`config.mk`:
```
export PLATFORM = ihp-sg13g2
export DESIGN_NAME = mxv_sequencer
export DESIGN_NICKNAME = d
export VERILOG_FILES = /design/src/rtl/processor_pkg.sv /design/src/rtl/mxv_lane_mask.sv /design/src/rtl/mxv_sequencer.sv
export SDC_FILE = /design/constraint.sdc
export NUM_CORES = 1
export LEC_CHECK = 0
export BUFFER_PORTS_ARGS = -buffer_cell sg13g2_buf_1
export CORE_MARGIN = 22
export CORE_UTILIZATION = 43
export CTS_BUF_LIST = sg13g2_buf_4
export CTS_CLUSTER_DIAMETER = 200
export DETAILED_ROUTE_END_ITERATION = 6
export PLACE_DENSITY = 0.73
export SLEW_MARGIN = 25
export SYNTH_ARGS = -nofsm -noshare
export SYNTH_HDL_FRONTEND = slang
export SYNTH_SLANG_ARGS = --single-unit
```
`constraint.sdc`:
```
create_clock -name clk -period 1.6 [get_ports clk]
set_input_delay 0.32 -clock clk [delete_from_list [all_inputs] [get_ports clk]]
set_output_delay 0.32 -clock clk [all_outputs]
set_load 0.03 [all_outputs]
```
`src/rtl/processor_pkg.sv`:
```
// Shared types and constants for the matrix-vector processor control path.
package processor_pkg;

  localparam int NMAX_DEFAULT  = 16;
  localparam int LANES_DEFAULT = 4;

  typedef enum logic [2:0] {
    IDLE,
    LOAD,
    OP,
    RESULT,
    POP_RES,
    TRANSMIT,
    TX_WAIT,
    DONE
  } MXV_STATE_e;

  // Number of row passes needed to cover n rows with the given lane count.
  function automatic int passes(input int n, input int lanes);
    return (n + lanes - 1) / lanes;
  endfunction

endpackage

```
`src/rtl/mxv_lane_mask.sv`:
```
// Combinational lane-valid generator: lane i is live when its row index
// pass*LANES+i falls inside the latched matrix dimension.
module mxv_lane_mask #(
  parameter int LANES = 4,
  parameter int CNT_W = 5
) (
  input  logic [CNT_W-1:0] pass,
  input  logic [CNT_W-1:0] n,
  output logic [LANES-1:0] lane_mask
);

  for (genvar gi = 0; gi < LANES; gi++) begin : g_lane
    // 32-bit arithmetic so the row index cannot wrap at CNT_W bits.
    assign lane_mask[gi] = (32'(pass) * 32'(LANES) + 32'(gi)) < 32'(n);
  end

endmodule

```
`src/rtl/mxv_sequencer.sv`:
```
// Control sequencer: runs ceil(N/LANES) compute passes over the operand
// stream, then drains N results one at a time through the transmitter.
module mxv_sequencer
  import processor_pkg::*;
#(
  parameter int NMAX  = NMAX_DEFAULT,
  parameter int LANES = LANES_DEFAULT,
  parameter int CNT_W = $clog2(NMAX + 1)
) (
  input  logic             clk,
  input  logic             rst,
  input  logic             start,
  input  logic [CNT_W-1:0] N,
  input  logic             fifo_empty,
  input  logic             result_full,
  input  logic             working,
  input  logic             abort,
  output logic             pop,
  output logic             p_enable,
  output logic             p_retro,
  output logic             clr,
  output logic             push,
  output logic [LANES-1:0] lane_mask,
  output logic             pop_result,
  output logic             transmit,
  output logic             busy,
  output logic             done,
  output logic             err
);

  MXV_STATE_e       state_q, state_d;
  logic [CNT_W-1:0] n_q, n_d;
  logic [CNT_W-1:0] col_q, col_d;
  logic [CNT_W-1:0] pass_q, pass_d;
  logic [CNT_W-1:0] res_q, res_d;
  logic             guard_q, guard_d;

  logic [CNT_W-1:0] n_last;
  logic             last_pass;
  logic             start_ok;

  assign n_last    = n_q - CNT_W'(1);
  assign last_pass = (int'(pass_q) == passes(int'(n_q), LANES) - 1);
  assign start_ok  = (N != '0) && (32'(N) <= 32'(NMAX));

  mxv_lane_mask #(
    .LANES(LANES),
    .CNT_W(CNT_W)
  ) u_lane_mask (
    .pass     (pass_q),
    .n        (n_q),
    .lane_mask(lane_mask)
  );

  // State and counter registers with synchronous active-low reset.
  always_ff @(posedge clk) begin
    if (!rst) begin
      state_q <= IDLE;
      n_q     <= '0;
      col_q   <= '0;
      pass_q  <= '0;
      res_q   <= '0;
      guard_q <= 1'b0;
    end else begin
      state_q <= state_d;
      n_q     <= n_d;
      col_q   <= col_d;
      pass_q  <= pass_d;
      res_q   <= res_d;
      guard_q <= guard_d;
    end
  end

  // Next-state, counter updates and state-decoded outputs; abort overrides last.
  always_comb begin
    state_d    = state_q;
    n_d        = n_q;
    col_d      = col_q;
    pass_d     = pass_q;
    res_d      = res_q;
    guard_d    = 1'b0;
    pop        = 1'b0;
    p_enable   = 1'b0;
    p_retro    = 1'b0;
    clr        = 1'b0;
    push       = 1'b0;
    pop_result = 1'b0;
    transmit   = 1'b0;
    done       = 1'b0;
    err        = 1'b0;
    busy       = (state_q != IDLE);

    case (state_q)
      IDLE: begin
        if (start) begin
          if (!start_ok) begin
            err = 1'b1;
          end else begin
            n_d     = N;
            col_d   = '0;
            pass_d  = '0;
            res_d   = '0;
            clr     = 1'b1;
            state_d = LOAD;
          end
        end
      end
      LOAD: begin
        pop = !fifo_empty;
        if (!fifo_empty) state_d = OP;
      end
      OP: begin
        p_enable = 1'b1;
        if (col_q == n_last) begin
          col_d   = '0;
          state_d = RESULT;
        end else begin
          col_d   = col_q + CNT_W'(1);
          state_d = LOAD;
        end
      end
      RESULT: begin
        push    = !result_full;
        p_retro = !result_full;
        if (!result_full) begin
          clr = 1'b1;
          if (last_pass) begin
            state_d = POP_RES;
          end else begin
            pass_d  = pass_q + CNT_W'(1);
            state_d = LOAD;
          end
        end
      end
      POP_RES: begin
        pop_result = 1'b1;
        state_d    = TRANSMIT;
      end
      TRANSMIT: begin
        transmit = 1'b1;
        guard_d  = 1'b1;  // transmitter raises working one cycle late
        state_d  = TX_WAIT;
      end
      TX_WAIT: begin
        if (!guard_q && !working) begin
          if (res_q == n_last) begin
            state_d = DONE;
          end else begin
            res_d   = res_q + CNT_W'(1);
            state_d = POP_RES;
          end
        end
      end
      DONE: begin
        done    = 1'b1;
        state_d = IDLE;
      end
      default: state_d = IDLE;
    endcase

    if (abort && (state_q != IDLE)) begin
      state_d  = IDLE;
      col_d    = col_q;
      pass_d   = pass_q;
      res_d    = res_q;
      guard_d  = 1'b0;
      pop      = 1'b0;
      push     = 1'b0;
      transmit = 1'b0;
      clr      = 1'b1;
    end
  end

endmodule

```
`ihp-sg13g2_excerpts/config.mk`:
```
# Some lines of ihp-sg13g2/config.mk
# A value set with ?= is a default, which the design's own settings replace.
export DONT_USE_CELLS += \
sg13g2_lgcp_1 \
sg13g2_sighold \
sg13g2_slgcp_1 \
sg13g2_dfrbp_2
export MIN_ROUTING_LAYER    ?= Metal2
export MAX_ROUTING_LAYER    ?= Metal5
```
`ihp-sg13g2_excerpts/tech.lef`:
```
# Some lines of ihp-sg13g2/lef/sg13g2_tech.lef
LAYER Metal2
  TYPE ROUTING ;
  DIRECTION VERTICAL ;
  PITCH 0.48 ;
  WIDTH 0.20 ;
END Metal2
LAYER Metal3
  TYPE ROUTING ;
  DIRECTION HORIZONTAL ;
  PITCH 0.42 ;
  WIDTH 0.20 ;
END Metal3
LAYER Metal4
  TYPE ROUTING ;
  DIRECTION VERTICAL ;
  PITCH 0.48 ;
  WIDTH 0.20 ;
END Metal4
LAYER Metal5
  TYPE ROUTING ;
  DIRECTION HORIZONTAL ;
  PITCH 0.42 ;
  WIDTH 0.20 ;
END Metal5
# Some lines of ihp-sg13g2/lef/sg13g2_stdcell.lef
SITE CoreSite
  CLASS CORE ;
  SIZE 0.48 BY 3.78 ;
END CoreSite
```
`ihp-sg13g2_excerpts/setRC.tcl`:
```
# Some lines of ihp-sg13g2/setRC.tcl
# Resistance in kohm and capacitance in pF, per um of wire. Final timing uses extracted values instead.
set_layer_rc -layer Metal2 -resistance 2.53519E-03 -capacitance 1.69121E-04
set_layer_rc -layer Metal3 -resistance 1.54329E-03 -capacitance 1.82832E-04
set_layer_rc -layer Metal4 -resistance 6.31424E-04 -capacitance 1.66454E-04
set_layer_rc -layer Metal5 -resistance 6.84051E-04 -capacitance 8.57431E-05
set_wire_rc -signal -resistance 2.07259E-03 -capacitance 1.73072E-04
set_wire_rc -clock -resistance 2.48603E-03 -capacitance 1.44812E-04
```
`ihp-sg13g2_excerpts/cells.lib`:
```
/* An excerpt, not the whole library; the values are those that the flow read. It holds, for a
   selection of cell families, the type with the most total area after synthesis (run 1). Some cells
   of the worst setup path after synthesis (run 1) are included. Delay tables are given for some
   arcs of that path. The other tables are samples, cut to their first index points. Everything else
   is left out. */
/* ihp-sg13g2/lib/sg13g2_stdcell_typ_1p20V_25C.lib */
library (sg13g2_stdcell_typ_1p20V_25C) {
  delay_model : table_lookup;
  capacitive_load_unit (1,pf);
  leakage_power_unit : "1pW";
  time_unit : "1ns";
  voltage_unit : "1V";
  nom_temperature : 25;
  nom_voltage : 1.2;
  operating_conditions (sg13g2_stdcell_typ_1p20V_25C) {
    process : 1;
    temperature : 25;
    voltage : 1.2;
  }
  power_lut_template (POWER_7x7ds1) {
    variable_1 : input_transition_time;
    variable_2 : total_output_net_capacitance;
  }
  lu_table_template (TIMING_DELAY_7x7ds1) {
    variable_1 : input_net_transition;
    variable_2 : total_output_net_capacitance;
  }
  power_lut_template (passive_POWER_7x1ds1) {
    variable_1 : input_transition_time;
  }
  cell (sg13g2_dfrbpq_1) {
    area : 48.9888;
    cell_leakage_power : 510.516;
    pin (Q) {
      direction : "output";
      function : "IQ";
      max_capacitance : 0.3;
    }
    pin (CLK) {
      direction : "input";
      capacitance : 0.00276968;
      rise_capacitance : 0.00296935;
      fall_capacitance : 0.00253673;
      internal_power () {
        rise_power (passive_POWER_7x1ds1) {
          index_1 ("0.0186, 0.0966, 0.174");
          values ( \
            "0.0110468, 0.0106605, 0.0106869" \
          );
        }
      }
    }
    pin (D) {
      direction : "input";
      capacitance : 0.00141962;
      rise_capacitance : 0.00140953;
      fall_capacitance : 0.00142972;
    }
    pin (RESET_B) {
      direction : "input";
      capacitance : 0.00508666;
      rise_capacitance : 0.00509659;
      fall_capacitance : 0.00507838;
    }
    ff (IQ,IQN) {
      clear : "RESET_B'";
      clocked_on : "CLK";
      next_state : "D";
    }
  }
  cell (sg13g2_mux2_2) {
    area : 19.9584;
    pin (X) {
      direction : "output";
      function : "(!S*A0)+(S*A1)";
      max_capacitance : 0.6;
      timing () {
        related_pin : "A0";
        timing_sense : positive_unate;
        timing_type : combinational;
        cell_fall (TIMING_DELAY_7x7ds1) {
          index_1 ("0.0186, 0.0966, 0.174, 0.3294, 0.6408, 1.263, 2.5074");
          index_2 ("0.001, 0.0468, 0.078, 0.1296, 0.216, 0.36, 0.6");
          values ( \
            "0.117344, 0.205617, 0.244768, 0.304757, 0.401746, 0.561746, 0.827735", \
            "0.150593, 0.239095, 0.278648, 0.338579, 0.435648, 0.595608, 0.862106", \
            "0.178231, 0.268842, 0.30834, 0.368692, 0.465879, 0.625767, 0.892101", \
            "0.221289, 0.316626, 0.357023, 0.417799, 0.515155, 0.675228, 0.941223", \
            "0.284356, 0.389728, 0.431096, 0.492923, 0.590769, 0.751275, 1.01732", \
            "0.367454, 0.490931, 0.535836, 0.59984, 0.696788, 0.857342, 1.12393", \
            "0.484498, 0.627835, 0.678827, 0.747027, 0.847704, 1.00781, 1.27385" \
          );
        }
      }
    }
    pin (A0) {
      direction : "input";
      capacitance : 0.00277208;
      rise_capacitance : 0.00281155;
      fall_capacitance : 0.0027326;
    }
    pin (A1) {
      direction : "input";
      capacitance : 0.00287527;
      rise_capacitance : 0.00291488;
      fall_capacitance : 0.00283566;
    }
    pin (S) {
      direction : "input";
      capacitance : 0.00504218;
      rise_capacitance : 0.0050886;
      fall_capacitance : 0.00499575;
    }
  }
  cell (sg13g2_nand2_1) {
    area : 7.2576;
    cell_leakage_power : 81.2456;
    pin (Y) {
      direction : "output";
      function : "!(A*B)";
      max_capacitance : 0.3;
    }
    pin (A) {
      direction : "input";
      capacitance : 0.00288593;
      rise_capacitance : 0.00292764;
      fall_capacitance : 0.00284422;
    }
    pin (B) {
      direction : "input";
      capacitance : 0.00297812;
      rise_capacitance : 0.00309603;
      fall_capacitance : 0.0028602;
    }
  }
  cell (sg13g2_nand4_1) {
    area : 10.8864;
    pin (Y) {
      direction : "output";
      function : "!(A*B*C*D)";
      max_capacitance : 0.3;
      timing () {
        related_pin : "C";
        timing_sense : negative_unate;
        timing_type : combinational;
        cell_fall (TIMING_DELAY_7x7ds1) {
          index_1 ("0.0186, 0.0966, 0.174, 0.3294, 0.6408, 1.263, 2.5074");
          index_2 ("0.001, 0.0234, 0.039, 0.0648, 0.108, 0.18, 0.3");
          values ( \
            "0.0791897, 0.257114, 0.379621, 0.581898, 0.920276, 1.48483, 2.42468", \
            "0.10484, 0.287102, 0.410026, 0.612881, 0.951772, 1.51633, 2.45636", \
            "0.122763, 0.31317, 0.436788, 0.639716, 0.978718, 1.5433, 2.48382", \
            "0.149237, 0.359991, 0.487556, 0.692292, 1.03187, 1.59691, 2.53813", \
            "0.184844, 0.43981, 0.57861, 0.793643, 1.13878, 1.70466, 2.64554", \
            "0.231357, 0.56474, 0.728882, 0.968928, 1.3381, 1.91894, 2.86522", \
            "0.305536, 0.750595, 0.96008, 1.24848, 1.67121, 2.30329, 3.28792" \
          );
        }
      }
    }
    pin (A) {
      direction : "input";
      capacitance : 0.00287103;
      rise_capacitance : 0.00290247;
      fall_capacitance : 0.00283958;
    }
    pin (B) {
      direction : "input";
      capacitance : 0.00301034;
      rise_capacitance : 0.00310698;
      fall_capacitance : 0.00291369;
    }
    pin (C) {
      direction : "input";
      capacitance : 0.00302907;
      rise_capacitance : 0.00313842;
      fall_capacitance : 0.00291972;
    }
    pin (D) {
      direction : "input";
      capacitance : 0.00299934;
      rise_capacitance : 0.00312127;
      fall_capacitance : 0.00287742;
    }
  }
  cell (sg13g2_nor2_1) {
    area : 7.2576;
    cell_leakage_power : 82.9235;
    pin (Y) {
      direction : "output";
      function : "!(A+B)";
      max_capacitance : 0.3;
    }
    pin (A) {
      direction : "input";
      capacitance : 0.00304068;
      rise_capacitance : 0.00301218;
      fall_capacitance : 0.00306918;
    }
    pin (B) {
      direction : "input";
      capacitance : 0.00291906;
      rise_capacitance : 0.00299277;
      fall_capacitance : 0.00284534;
    }
  }
  cell (sg13g2_o21ai_1) {
    area : 9.072;
    cell_leakage_power : 126.64;
    pin (Y) {
      direction : "output";
      function : "!((A1+A2)*B1)";
      max_capacitance : 0.3;
      internal_power () {
        related_pin : "B1";
        rise_power (POWER_7x7ds1) {
          index_1 ("0.0186, 0.0966");
          index_2 ("0.001, 0.0234, 0.039");
          values ( \
            "0.00172614, 0.00224959, 0.00224182", \
            "0.00156982, 0.00200902, 0.00204874" \
          );
        }
      }
    }
    pin (A1) {
      direction : "input";
      capacitance : 0.00337155;
      rise_capacitance : 0.00346418;
      fall_capacitance : 0.00327892;
    }
    pin (A2) {
      direction : "input";
      capacitance : 0.0033406;
      rise_capacitance : 0.00352754;
      fall_capacitance : 0.00315366;
    }
    pin (B1) {
      direction : "input";
      capacitance : 0.00320963;
      rise_capacitance : 0.00329962;
      fall_capacitance : 0.00311964;
    }
  }
  cell (sg13g2_xor2_1) {
    area : 14.5152;
    pin (X) {
      direction : "output";
      function : "(A^B)";
      max_capacitance : 0.3;
      timing () {
        related_pin : "B";
        timing_sense : non_unate;
        timing_type : combinational;
        cell_fall (TIMING_DELAY_7x7ds1) {
          index_1 ("0.0186, 0.0966, 0.174, 0.3294, 0.6408, 1.263, 2.5074");
          index_2 ("0.001, 0.0234, 0.039, 0.0648, 0.108, 0.18, 0.3");
          values ( \
            "0.0390439, 0.134151, 0.198205, 0.303748, 0.480365, 0.773857, 1.26301", \
            "0.0684126, 0.17613, 0.240803, 0.346388, 0.522808, 0.816893, 1.30572", \
            "0.0867431, 0.213214, 0.281447, 0.388427, 0.564772, 0.858433, 1.34786", \
            "0.112062, 0.271723, 0.351199, 0.467295, 0.648004, 0.941623, 1.43073", \
            "0.147339, 0.359064, 0.459297, 0.598626, 0.801712, 1.10883, 1.59943", \
            "0.194701, 0.483622, 0.61506, 0.7963, 1.04607, 1.40215, 1.92881", \
            "0.256981, 0.650146, 0.832873, 1.07507, 1.40595, 1.85558, 2.48411" \
          );
        }
      }
    }
    pin (A) {
      direction : "input";
      capacitance : 0.00574527;
      rise_capacitance : 0.00581365;
      fall_capacitance : 0.00567688;
    }
    pin (B) {
      direction : "input";
      capacitance : 0.00513561;
      rise_capacitance : 0.00521677;
      fall_capacitance : 0.00505445;
    }
  }
}
```
# Yosys cells after proc, flatten, opt, wreduce, memory -nomap -nowiden
# Index checks and enable logic that the tools add are counted.
[totals] ff_bits=24 out_inout_bits=14 elab_cells=98
[classes] n_bitwise=3 mux=36 n_eq_ne=17 addsub=11 n_reduce_logical=20 order_cmp=5
[op_table] op="32-bit by 5-bit < comparator with 1-bit output" count=3
[op_table] op="5-bit two-way mux" count=7
[op_table] op="32-bit by 1-bit adder with 32-bit output" count=1
[op_table] op="6-bit by 32-bit == test with 1-bit output" count=1
[op_table] op="32-bit by 2-bit subtractor with 32-bit output (second input constant)" count=1
[op_table] op="5-bit case mux with 2 select lines" count=3
[op_table] op="3-bit case mux with 8 select lines" count=1
[op_table] op="3-bit two-way mux" count=6
[op_table] op="7-bit by 2-bit adder with 8-bit output (second input constant)" count=2
[op_table] op="1-bit two-way mux" count=16
[op_table] op="5-bit by 1-bit adder with 5-bit output (second input constant)" count=3
[op_table] op="2-bit != test (second input constant)" count=7
[op_table] op="3-bit == test (second input constant)" count=4
[op_table] op="6-bit AND reduction" count=2
[op_table] op="5-bit == test" count=2
[op_table] op="7-bit by 1-bit adder with 8-bit output (second input constant)" count=1
[op_table] op="7-bit by 5-bit < comparator with 1-bit output" count=1
[op_table] op="6-bit by 1-bit subtractor with 7-bit output (second input constant)" count=1
[op_table] op="5-bit by 3-bit adder with 6-bit output (second input constant)" count=1
[op_table] op="3-bit by 2-bit == test with 1-bit output (second input constant)" count=2
[op_table] op="2-bit nonzero test" count=3
[op_table] op="5-bit less-or-equal comparator (second input constant)" count=1
[op_table] op="5-bit AND reduction" count=1
[op_table] op="5-bit nonzero test" count=1
[op_table] op="13 further kinds" count=21

# Logic depth before layout (Yosys ltp)
# Gate-level depths: netlist (run 1).
[logic_depth] ltp_word=10 ltp_mapped=8 depth_no_buf=6

# Hierarchy
# From an unflattened synthesis (run 1), not the netlist that was laid out.
[hier_totals] cells_unflattened=273 area_unflattened_um2=3652.2
[by_module_without_submodules] mod="mxv_sequencer" n_inst=1 area_per_inst_um2=3461.6 cells_each=252
[by_module_without_submodules] mod="mxv_lane_mask" n_inst=1 area_per_inst_um2=190.5 cells_each=21

# Worst setup path before layout (run 1)
# OpenSTA, ideal clock, no wires.
[synth_timing] path_kind="input port to flip-flop" startpoint="input N[1]" endpoint="register res_q[2]" t_arrival_ps=1356 setup_time_ps=118 path_buffers=1 slack_ps=126 cell_stages=7 required_ps=1482 path_cell_list="nor4_2 -> xor2_1 -> a221oi_1 -> buf_1 -> nand4_1 -> mux2_2 -> nand2_1"
[synth_between] elab_chain_cells=4
[synth_lines] item="from (decl)" line_no="mxv_sequencer.sv:13" source="input logic [CNT_W-1:0] N,"
[synth_lines] item="5-bit less-or-equal comparator or 5-bit nonzero test (tied branches)" line_no="mxv_sequencer.sv:44" source="assign start_ok = (N != '0) && (32'(N) <= 32'(NMAX));"
[synth_lines] item="1-bit logical AND (*)" line_no="mxv_sequencer.sv:44"
[synth_lines] item="2-bit != test (no line) (*)"
[synth_lines] item="6-bit AND reduction (no line) (*)"
[synth_lines] item="to (signal assigned)" line_no="mxv_sequencer.sv:69" source="res_q <= res_d;"
[synth_lines] item="to (decl)" line_no="mxv_sequencer.sv:35" source="logic [CNT_W-1:0] res_q, res_d;"
# Mark *: on every way between the ends. The rest lies on a longest branch, timed or not.
# A chain may end at the register's enable or synchronous reset.

# Final worst setup path (run 1)
[layout_timing] startpoint="register state_q[2]" endpoint="output clr"
[layout_between] elab_chain_cells=3
[layout_lines] item="from (decl)" line_no="mxv_sequencer.sv:31" source="MXV_STATE_e state_q, state_d;"
[layout_lines] item="from (signal assigned)" line_no="mxv_sequencer.sv:65" source="state_q <= state_d;"
[layout_lines] item="3-bit by 2-bit == test with 1-bit output, or another cell as far along" line_no="mxv_sequencer.sv:93" source="case (state_q)"
[layout_lines] item="1-bit case mux with 2 select lines or 1-bit logical AND (tied branches)" line_no="mxv_sequencer.sv:93, mxv_sequencer.sv:161"
[layout_lines] item="1-bit two-way mux (*)" line_no="mxv_sequencer.sv:161" source="if (abort && (state_q != IDLE)) begin"
[layout_lines] item="to (decl)" line_no="mxv_sequencer.sv:21" source="output logic clr,"
# Marks and branches as above.

# The excerpt's cells in the synthesized netlist (run 1)
[synth_cell_usage] cell="dfrbpq_1" count=24 area_um2=1175.7
[synth_cell_usage] cell="o21ai_1" count=28 area_um2=254.0
[synth_cell_usage] cell="nand2_1" count=25 area_um2=181.4
[synth_cell_usage] cell="nor2_1" count=24 area_um2=174.2
[synth_cell_usage] cell="xor2_1" count=6 area_um2=87.1
[synth_cell_usage] cell="nand4_1" count=6 area_um2=65.3
[synth_cell_usage] cell="mux2_2" count=1 area_um2=20.0
[synth_cell_usage] cell="other types (27)" count=149 area_um2=1583.9
[synth_cell_usage] cell="all cells" count=263 area_um2=3541.7

# Slew, load and delay along the worst setup path after synthesis (run 1)
# OpenSTA, ideal clock, no wires.
[synth_launch] path_kind="input port to flip-flop" input_arrival_ns=0.3200
[synth_path_arcs] cell="nor4_2" pins="A to Y" edge_in_out="fall to rise" in_slew_ns=0.0000 fanout=2 load_cap_pF=0.0103 arc_delay_ns=0.1611
[synth_path_arcs] cell="xor2_1" pins="B to X" edge_in_out="rise to fall" in_slew_ns=0.1471 fanout=9 load_cap_pF=0.0286 arc_delay_ns=0.2225
[synth_path_arcs] cell="a221oi_1" pins="A2 to Y" edge_in_out="fall to rise" in_slew_ns=0.1918 fanout=1 load_cap_pF=0.0023 arc_delay_ns=0.1848
[synth_path_arcs] cell="buf_1" pins="A to X" edge_in_out="rise to rise" in_slew_ns=0.1065 fanout=9 load_cap_pF=0.0271 arc_delay_ns=0.1624
[synth_path_arcs] cell="nand4_1" pins="C to Y" edge_in_out="rise to fall" in_slew_ns=0.1190 fanout=1 load_cap_pF=0.0027 arc_delay_ns=0.1243
[synth_path_arcs] cell="mux2_2" pins="A0 to X" edge_in_out="fall to fall" in_slew_ns=0.0914 fanout=1 load_cap_pF=0.0028 arc_delay_ns=0.1519
[synth_path_arcs] cell="nand2_1" pins="A to Y" edge_in_out="fall to rise" in_slew_ns=0.0374 fanout=1 load_cap_pF=0.0014 arc_delay_ns=0.0290
[synth_capture] t_arrival_ns=1.3560 required_ns=1.4816 slack_ns=0.1256

==> impl_metrics.py, run 1 <==
metrics = {
    "status": {
        "status": "completed",
    },
    "power_and_ir_drop": {
        "p_leak_nw": 244,
        "vdd_ir_drop_max_mv": 4.49,
        "power_density_nw_per_um2": 385,
        "internal-power_mw": 1.12,
        "power_mw": 1.55,
        "clkPwrFrac_pct": 15.8,
        "seq_power_share_pct": 56.1,
        "power.combinational.fraction_pct": 28.1,
        "power_switching_share_pct": 27.7,
        "power_switching_mw": 0.430,
    },
    "timing": {
        "number_of_max_fanout_violations_in_the_final_report": 0,
        "final_period_minus_worst_setup_slack_ps": 1520,
        "layout_worst_path_cycle_share_pct": 95.1,
        "setup_viol": 0,
        "final_max_slew_viol_count": 0,
        "clock.fmax_mhz": 657,
        "unrepaired_setup_endpoints_after_global_routing": "yes",
        "report.final.hold_viol_count": 0,
        "final.setup_skew_ps": 5.70,
        "worst_pin_slew_ps": 329,
        "max-slew-margin-rel_pct": 86.9,
    },
    "critical_path": {
        "criticalPathCategory": "flop to output pin",
        "crit_arrival_ps": 1200,
        "critical_path.endpoint_type": "output pin",
        "crit_path_start_kind": "flop",
        "crit_slowest_cell": "sg13g2_dfrbpq_1",
        "critPathRequiredTime_ps": 1280,
        "worst_path_largest_cell_delay_ps": 250,
        "crit_fanout": 8,
        "path_cells": "nor3_2 -> buf_1 -> nand2b_1 -> nor2b_1 -> nand2b_1 -> buf_1",
    },
    "logic_synthesis": {
        "post_synthesis_instance_area_um2": 3540,
        "synth_warnings": 1,
        "synth.avg_cell_area_um2": 13.5,
        "netlist.area_leader.share_pct": 33.2,
        "area_leader_netlist": "sg13g2_dfrbpq_1",
        "number_of_cells_produced_by_synthesis": 263,
        "synth_cell_type_count": 34,
        "yosysSeqAreaShare_pct": 33.2,
        "synth_seq_cells": 24,
        "post_synth_most_frequent_cells": "sg13g2_o21ai_1, sg13g2_nand2_1, sg13g2_dfrbpq_1, sg13g2_nor2_1, sg13g2_a21oi_1",
        "ys.flop_type": "sg13g2_dfrbpq_1",
        "yosysMostFrequentCell": "sg13g2_o21ai_1",
        "synthTopCellsByArea": "sg13g2_dfrbpq_1, sg13g2_o21ai_1, sg13g2_nand2_1, sg13g2_nor2_1, sg13g2_a21oi_1",
    },
    "place": {
        "placed_cell_area_um2": 3880,
        "routabilityCongestion": 0.542,
        "dp_hpwl_um": 5520,
        "port-buffer-count": 25,
    },
    "routing": {
        "detail_route.first_pass.iterations": 4,
        "drc_errors": 0,
        "drt.antenna.violating_nets": 0,
        "avgViaCountPerCell": 5.98,
        "routed-via-count": 1986,
        "detail_route_metal3_wl_um": 3110,
        "drt-wirelength-per-cell_um": 21.3,
        "metal2Wirelength_um": 3690,
        "metal4_length_um": 267,
        "drt-initial-drc-count": 162,
        "drt_wl_total_um": 7070,
    },
    "finish": {
        "drive_gt1_share_pct": 6.63,
        "antenna-diode-count": 0,
        "layout.area.seq_um2": 1180,
        "design.final.nets": 346,
        "stdcell_area_um2": 4030,
        "layout.filler_cells": 503,
        "flow.area_growth_from_synthesis_pct": 13.7,
        "area_of_the_multi_input_gates_um2": 2130,
    },
    "run": {
        "max_cap_violations": 0,
    },
    "cts": {
        "numClockSinks": 24,
        "largest_buffer_count_on_any_clock_path": 2,
        "number_of_buffers_created_by_cts": 5,
        "h-tree-depth": 2,
        "hold_buffers": 0,
        "clk_latency_ps": 200,
        "post_cts_clock_slew_at_the_launch_and_capture_registers_of_the_worst_setup_and_hold_paths_ps": 50,
        "cts_tree": "done",
        "clock_tree.root_cell": "sg13g2_buf_4",
    },
    "die": {
        "n_tap_cell": 0,
        "die_area_um2": 18200,
        "floorplan.rows": 23,
        "ioPinCount": 26,
        "initial_core_util_pct": 45.1,
        "fp.coreArea_um2": 7850,
        "fp.dieH_um": 135,
        "die_width_um": 135,
    },
    "grt": {
        "grt_pass1_wl_um": 11400,
        "overflow_after_grt": 0,
        "grt_max_degree": 9,
        "grt_antenna_before_repair": 0,
        "track_usage_pct": 5.55,
        "grt_pass1_vias": 1912,
    },
    "worst_hold_path": {
        "holdCritPathClass": "primary input to flop",
    },
}
[worst paths after layout]
path	from	to	slack [ps]	cells past startpoint
min	N[0]	n_q[0]	320	3
max	state_q[2]	clr	80	6
min reg2reg	pass_q[2]	pass_q[2]	330	2
max reg2reg	n_q[1]	res_q[3]	140	9
[critical path: cells and delay by family (launching register included)]
family        cells  cell delay (ps)
simple gates      4              500
buf+inv           2              250
flops             1              250
[metal layers]
layer	global-route usage, %	part of all wire (%)	vias to the layer above
Metal5	0	0	-
Metal3	8.58	44	66
Metal1	-	-	1043
Metal4	0	3.8	0
Metal2	14.4	52	877
[cell type report]
| class | count | area share, % |
|---|---|---|
| clock buffer | 5 | 1.80 |
| inverter | 16 | 2.21 |
| timing repair buffer | 52 | 9.50 |
| tie | 24 | 4.32 |
| multi-input combinational | 211 | 52.8 |
| sequential | 24 | 29.4 |
[power groups by stage]
stage          combinational, mW  clock [mW]  sequential, mW
4_1_cts                    0.419       0.258           0.868
3_5_place_dp               0.416           0           0.879
6_report                   0.436       0.245           0.872
2_1_floorplan              0.342           0           0.862
5_1_grt                    0.482       0.276           0.874
3_3_place_gp               0.410           0           0.879
[cell families (layout without fill, tap and decap cells)]
kind of cell	count (synthesis)	in the layout	share of synthesized area, %
and+or+nand+nor	136	136	36.0
AOI/OAI and AO/OA	57	57	16.0
buffers and inverters	27	73	6.76
DFF	24	24	33.2
xor gates and xnor gates	14	14	5.74
muxes	4	4	2.10
other	1	24	0.205
[sequential cells by signal (all words and copies together) (netlist names)]
signal,flops
col_q,5
guard_q,1
n_q,5
pass_q,5
res_q,5
state_q,3
[cells in the final DEF (no fill, tap or decap), drive strengths merged]
| cell | Yosys | final |
|---|---|---|
| a21oi | 17 | 17 |
| dfrbpq | 24 | 24 |
| nor3 | 15 | 15 |
| xnor2 | 8 | 8 |
| or3 | 3 | 3 |
| nor4 | 8 | 8 |
| nand3b | 7 | 7 |
| nand2 | 27 | 27 |
| a21o | 6 | 6 |
| tiehi | 1 | 24 |
| xor2 | 6 | 6 |
| a22oi | 1 | 1 |
| nor2b | 4 | 4 |
| nor2 | 25 | 25 |
| o21ai | 28 | 28 |
| a221oi | 5 | 5 |
| or2 | 7 | 7 |
| buf | 11 | 57 |
| or4 | 2 | 2 |
| inv | 16 | 16 |
| nand3 | 8 | 8 |
| nand2b | 7 | 7 |
| nand4 | 6 | 6 |
| mux2 | 4 | 4 |
| and3 | 3 | 3 |
| and2 | 14 | 14 |
[through the flow]
| stage | utilization (%) | instances | setup TNS [ps] | worst slack, ps | hold slack (ps) |
|---|---|---|---|---|---|
| floorplan | - | 286 | 0 | 126 | 290 |
| global placement | 49.4 | 319 | 0 | 54.6 | 320 |
| detailed placement | 49.4 | 319 | -123 | -35.3 | 322 |
| CTS | 50.4 | 324 | 0 | 5.91 | 307 |
| global route | 51.3 | 332 | -12.9 | -11.2 | 307 |
| finish | 51.3 | 332 | 0 | 77.8 | 320 |
[timing repair]
item,in CTS,in global routing
pin swaps,0,4
endpoints found under the setup margin,1,7
gates resized for setup,2,7
setup buffers,0,8
No activity file was read; power rests on OpenSTA's default activity.
==> inputs of run 2 (changes only) <==
--- a/config.mk
+++ b/config.mk
@@ -7,11 +7,11 @@
 export LEC_CHECK = 0
 export BUFFER_PORTS_ARGS = -buffer_cell sg13g2_buf_1
 export CORE_MARGIN = 22
-export CORE_UTILIZATION = 43
+export CORE_UTILIZATION = 38
 export CTS_BUF_LIST = sg13g2_buf_4
 export CTS_CLUSTER_DIAMETER = 200
 export DETAILED_ROUTE_END_ITERATION = 6
-export PLACE_DENSITY = 0.73
+export PLACE_DENSITY = 0.67
 export SLEW_MARGIN = 25
 export SYNTH_ARGS = -nofsm -noshare
 export SYNTH_HDL_FRONTEND = slang
==> run 2 against run 1 <==
Against the previous run: setup slack improved by 32 ps; non-clock buffer count fell by 1; total power rose by 0.21%; critical path type is now primary input to output pin; combinational power up 2%; largest power group unchanged; clock skew shrank 1.8 ps; critical endpoint unchanged.
==> impl_metrics.py, run 2 (synthesized netlist as in run 1, its figures left out) <==
metrics = {
    "finish": {
        "layout.area.seq_um2": 1180,
        "layout.filler_cells": 589,
        "mostFrequentLayoutCell": "sg13g2_buf_1",
        "layout.cells.most_common_list": "sg13g2_buf_1, sg13g2_o21ai_1, sg13g2_nand2_1",
        "design.final.nets": 345,
        "drive_gt1_share_pct": 7.85,
        "area_of_the_multi_input_gates_um2": 2130,
        "flow.area_growth_from_synthesis_pct": 14.1,
        "antenna-diode-count": 0,
    },
    "grt": {
        "grt_antenna_before_repair": 0,
        "grt_max_degree": 9,
        "grt_pass1_wl_um": 11100,
        "overflow_after_grt": 0,
        "grt_pass1_vias": 1957,
        "track_usage_pct": 4.82,
    },
    "die": {
        "fp.dieH_um": 141,
        "initial_core_util_pct": 39.0,
        "ioPinCount": 26,
        "die_width_um": 141,
        "fp.coreArea_um2": 9070,
        "n_tap_cell": 0,
        "floorplan.rows": 25,
        "die_area_um2": 19800,
    },
    "timing": {
        "number_of_max_fanout_violations_in_the_final_report": 0,
        "worst_pin_slew_ps": 316,
        "final_max_slew_viol_count": 0,
        "clock.fmax_mhz": 671,
        "layout_worst_path_cycle_share_pct": 93.2,
        "final.setup.worst_slack_ps": 109,
        "hold_ws_ps": 321,
        "max-slew-margin-rel_pct": 87.4,
        "unrepaired_setup_endpoints_after_global_routing": "no",
        "setup_viol": 0,
        "final_period_minus_worst_setup_slack_ps": 1490,
        "report.final.hold_viol_count": 0,
        "finalSetupTns_ps": 0,
        "final.setup_skew_ps": 3.95,
    },
    "critical_path": {
        "criticalPathCategory": "primary input to output pin",
        "crit_fanout": 5,
        "crit_slowest_cell": "sg13g2_xor2_1",
        "critical_path.endpoint_type": "output pin",
        "crit_path_start_kind": "primary input",
        "crit_arrival_ps": 1170,
        "critPathRequiredTime_ps": 1280,
        "path_cells": "buf_1 -> nor4_2 -> xor2_1 -> nor2_1 -> nand2b_1 -> buf_1",
        "crit_top_cell": "sg13g2_buf_1",
        "worst_path_largest_cell_delay_ps": 240,
    },
    "place": {
        "port-buffer-count": 25,
        "routabilityCongestion": 0.528,
        "dp_hpwl_um": 5500,
        "place_worst_setup_slack_ps": 24.8,
    },
    "run": {
        "max_cap_violations": 0,
    },
    "status": {
        "status": "completed",
    },
    "power_and_ir_drop": {
        "vdd_ir_drop_max_mv": 2.97,
        "power_density_nw_per_um2": 385,
        "p_leak_nw": 322,
        "power_mw": 1.56,
    },
    "cts": {
        "hold_buffers": 0,
        "clock_tree.root_cell": "sg13g2_buf_4",
        "clk_latency_ps": 190,
        "largest_buffer_count_on_any_clock_path": 2,
        "number_of_buffers_created_by_cts": 5,
        "h-tree-depth": 2,
        "numClockSinks": 24,
        "post_cts_clock_slew_at_the_launch_and_capture_registers_of_the_worst_setup_and_hold_paths_ps": 50,
        "cts_tree": "done",
    },
    "routing": {
        "drt-wirelength-per-cell_um": 20.4,
        "avgViaCountPerCell": 5.75,
        "drt.antenna.violating_nets": 0,
        "routed-via-count": 1902,
        "drc_errors": 0,
        "detail_route.first_pass.iterations": 4,
        "drt-initial-drc-count": 62,
        "drt_wl_total_um": 6760,
    },
    "worst_hold_path": {
        "holdCritPathClass": "primary input to flop",
    },
}
-- run 2: cell count changes in the layout (fill, tap and decap cells not counted), sizes merged --
cell  previous run  this run
buf             57        56
-- run 2: cell type report --
type                            count  area share, %
Clock buffer                        5           1.80
Tie cell                           24           4.31
Inverter                           16           2.20
Multi-Input combinational cell    211           52.6
Timing Repair Buffer               51           9.87
Sequential cell                    24           29.2
-- run 2: path summary, 6_finish.rpt --
path,from,end,slack (ps),cells after the start
hold / removal,N[0],n_q[0],320,3
setup reg to reg,n_q[2],res_q[2],140,6
hold reg to reg,pass_q[4],pass_q[4],330,2
setup / recovery,N[1],clr,110,6
-- run 2: worst max-delay path: cells and delay by family --
kind | cells | cell delay (ps)
XOR/XNOR | 1 | 240
buffers and inverters | 2 | 220
AND/OR/NAND/NOR | 3 | 400
-- run 2: repair_timing --
item | in CTS | in global routing
endpoints found under the setup margin | 0 | 8
gates resized for setup | 0 | 11
setup buffers | 0 | 1
-- run 2: per-layer routing --
| metal | GRT usage, % | wire, µm | up-vias |
|---|---|---|---|
| Metal1 | - | - | 1044 |
| Metal2 | 11.2 | 3410 | 833 |
| Metal3 | 8.41 | 3250 | 25 |
| Metal4 | 0 | 105 | 0 |
| Metal5 | 0 | 0 | - |
-- run 2: metrics by stage --
stage,cell area (µm²),instances,util [%]
after floorplan,3710,286,-
after global placement,3940,325,43.4
after detailed placement,3940,325,43.4
after CTS,4010,330,44.2
after global routing,4040,331,44.6
final,4040,331,44.6
-- run 2: power by group --
group | internal [mW] | total, mW | switching (mW)
combinational | 0.167 | 0.443 | 0.277
clock | 0.115 | 0.247 | 0.131
sequential | 0.842 | 0.866 | 0.0237
==> inputs of run 3 (changes only) <==
--- a/config.mk
+++ b/config.mk
@@ -7,11 +7,10 @@
 export LEC_CHECK = 0
 export BUFFER_PORTS_ARGS = -buffer_cell sg13g2_buf_1
 export CORE_MARGIN = 22
-export CORE_UTILIZATION = 38
-export CTS_BUF_LIST = sg13g2_buf_4
+export CORE_UTILIZATION = 50
 export CTS_CLUSTER_DIAMETER = 200
 export DETAILED_ROUTE_END_ITERATION = 6
-export PLACE_DENSITY = 0.67
+export PLACE_DENSITY = 0.81
 export SLEW_MARGIN = 25
 export SYNTH_ARGS = -nofsm -noshare
 export SYNTH_HDL_FRONTEND = slang
==> run 3 against run 2 <==
Against the previous run: via count is 6.8% higher; setup slack lost 4.3 ps; first-iteration DRC count rose by 81%; core utilization grew 14 points; sequential power hardly changed; total power up 0.85%.
==> impl_metrics.py, run 3 (synthesized netlist as in run 1, its figures left out) <==
metrics = {
    "routing": {
        "drt_wl_total_um": 7070,
        "drt.antenna.violating_nets": 0,
        "drc_errors": 0,
        "avgViaCountPerCell": 6.03,
        "routed-via-count": 2031,
        "drt-initial-drc-count": 112,
        "detail_route.first_pass.iterations": 4,
        "drt-wirelength-per-cell_um": 21.0,
    },
    "die": {
        "floorplan.rows": 22,
        "n_tap_cell": 0,
        "die_width_um": 128,
        "fp.dieH_um": 128,
        "fp.coreArea_um2": 6990,
        "die_area_um2": 16400,
        "initial_core_util_pct": 50.7,
        "ioPinCount": 26,
    },
    "cts": {
        "cts_tree": "done",
        "post_cts_clock_slew_at_the_launch_and_capture_registers_of_the_worst_setup_and_hold_paths_ps": 50,
        "h-tree-depth": 2,
        "clk_latency_ps": 190,
        "clock_tree.root_cell": "sg13g2_buf_4",
        "numClockSinks": 24,
        "hold_buffers": 0,
        "number_of_buffers_created_by_cts": 5,
        "largest_buffer_count_on_any_clock_path": 2,
    },
    "timing": {
        "setup_viol": 0,
        "final_period_minus_worst_setup_slack_ps": 1490,
        "unrepaired_setup_endpoints_after_global_routing": "no",
        "layout_worst_path_cycle_share_pct": 93.4,
        "final.setup_skew_ps": 5.91,
        "final_max_slew_viol_count": 0,
        "clock.fmax_mhz": 669,
        "worst_pin_slew_ps": 283,
        "number_of_max_fanout_violations_in_the_final_report": 0,
        "max-slew-margin-rel_pct": 88.7,
        "finalSetupTns_ps": 0,
        "report.final.hold_viol_count": 0,
    },
    "grt": {
        "grt_max_degree": 9,
        "grt_pass1_vias": 1951,
        "track_usage_pct": 6.20,
        "overflow_after_grt": 0,
        "grt_antenna_before_repair": 0,
        "grt_pass1_wl_um": 11600,
    },
    "critical_path": {
        "criticalPathCategory": "flop to output pin",
        "crit_fanout": 7,
        "critPathBufInv": 2,
        "worst_path_top_cell_family_by_delay": "buffers and inverters",
        "crit_path_start_kind": "flop",
        "crit_slowest_cell": "sg13g2_dfrbpq_1",
        "worst_path_largest_cell_delay_ps": 230,
        "path_cells": "inv_1 -> nand2_1 -> nor2_1 -> o21ai_1 -> a21oi_1 -> or2_1 -> buf_1",
        "critical_path.endpoint_type": "output pin",
        "critPathRequiredTime_ps": 1280,
        "crit_arrival_ps": 1170,
    },
    "place": {
        "dp_hpwl_um": 5650,
        "routabilityCongestion": 0.549,
        "port-buffer-count": 25,
        "placed_cell_area_um2": 3900,
    },
    "finish": {
        "layout.cells.most_common_list": "sg13g2_buf_1, sg13g2_o21ai_1, sg13g2_nand2_1",
        "flow.area_growth_from_synthesis_pct": 15.0,
        "stdcell_area_um2": 4070,
        "mostFrequentLayoutCell": "sg13g2_buf_1",
        "drive_gt1_share_pct": 6.23,
        "design.final.nets": 351,
        "antenna-diode-count": 0,
    },
    "power_and_ir_drop": {
        "power_density_nw_per_um2": 385,
        "p_leak_nw": 193,
        "power_mw": 1.57,
        "vdd_ir_drop_max_mv": 2.93,
    },
    "worst_hold_path": {
        "holdCritPathClass": "primary input to flop",
    },
    "status": {
        "status": "completed",
    },
    "run": {
        "max_cap_violations": 0,
    },
}
-- run 3: cell count changes in the layout (fill, tap and decap cells not counted) --
cell,previous run,this run
sg13g2_dfrbpq_2,3,2
sg13g2_a21oi_1,17,16
sg13g2_buf_4,5,6
sg13g2_dfrbpq_1,21,22
sg13g2_buf_2,7,3
sg13g2_inv_2,1,0
sg13g2_buf_1,43,53
sg13g2_a21oi_2,0,1
sg13g2_inv_1,15,16
sg13g2_buf_8,1,0
-- run 3: per-stage QoR --
step	utilization [%]	instances	setup slack, ps	hold slack, ps
6_report	58.3	337	105	319
3_3_place_gp	55.8	322	48.5	315
2_1_floorplan	-	286	126	290
3_5_place_dp	55.8	322	-2.98	317
4_1_cts	56.8	327	5.96	309
5_1_grt	58.3	337	13.5	306
-- run 3: path summary, 6_finish.rpt --
| check | slack [ps] | startpoint | cells after the start | to |
|---|---|---|---|---|
| setup / recovery | 110 | pass_q[0] | 7 | lane_mask[1] |
| hold / removal | 320 | N[3] | 3 | n_q[3] |
| setup reg to reg | 130 | n_q[0] | 8 | state_q[1] |
| hold reg to reg | 330 | pass_q[2] | 2 | pass_q[2] |
-- run 3: worst min-delay path: cells and delay by family --
kind / cells / cell delay (ps)
buffers and inverters: 1 / 70
AOI/OAI and AO/OA: 1 / 50
and+or+nand+nor: 1 / 40
-- run 3: timing repair --
item | CTS | global route
endpoints found under the hold margin | 0 | 0
gates resized for setup | 0 | 7
setup endpoints to repair | 0 | 5
setup buffers | 0 | 10
-- run 3: layer usage --
metal | part of all wire, % | vias up | wire length (µm) | GRT usage (%)
Metal1 | - | 1054 | - | -
Metal5 | 0 | - | 0 | 0
Metal2 | 49 | 898 | 3500 | 16.1
Metal3 | 45 | 79 | 3190 | 9.56
Metal4 | 5.4 | 0 | 381 | 0
-- run 3: where the power goes --
group | internal (mW) | switching [mW]
logic | 0.173 | 0.285
registers | 0.842 | 0.0247
clock network | 0.115 | 0.128
total | 1.13 | 0.438
-- run 3: layout make-up --
cell class / count / area, µm²
Timing Repair Buffer: 57 / 426
Clock buffer: 5 / 72.6
Inverter: 16 / 87.1
Fill cell: 416 / 2910
Tie cell: 24 / 174
Multi-Input combinational cell: 211 / 2130
Sequential cell: 24 / 1180
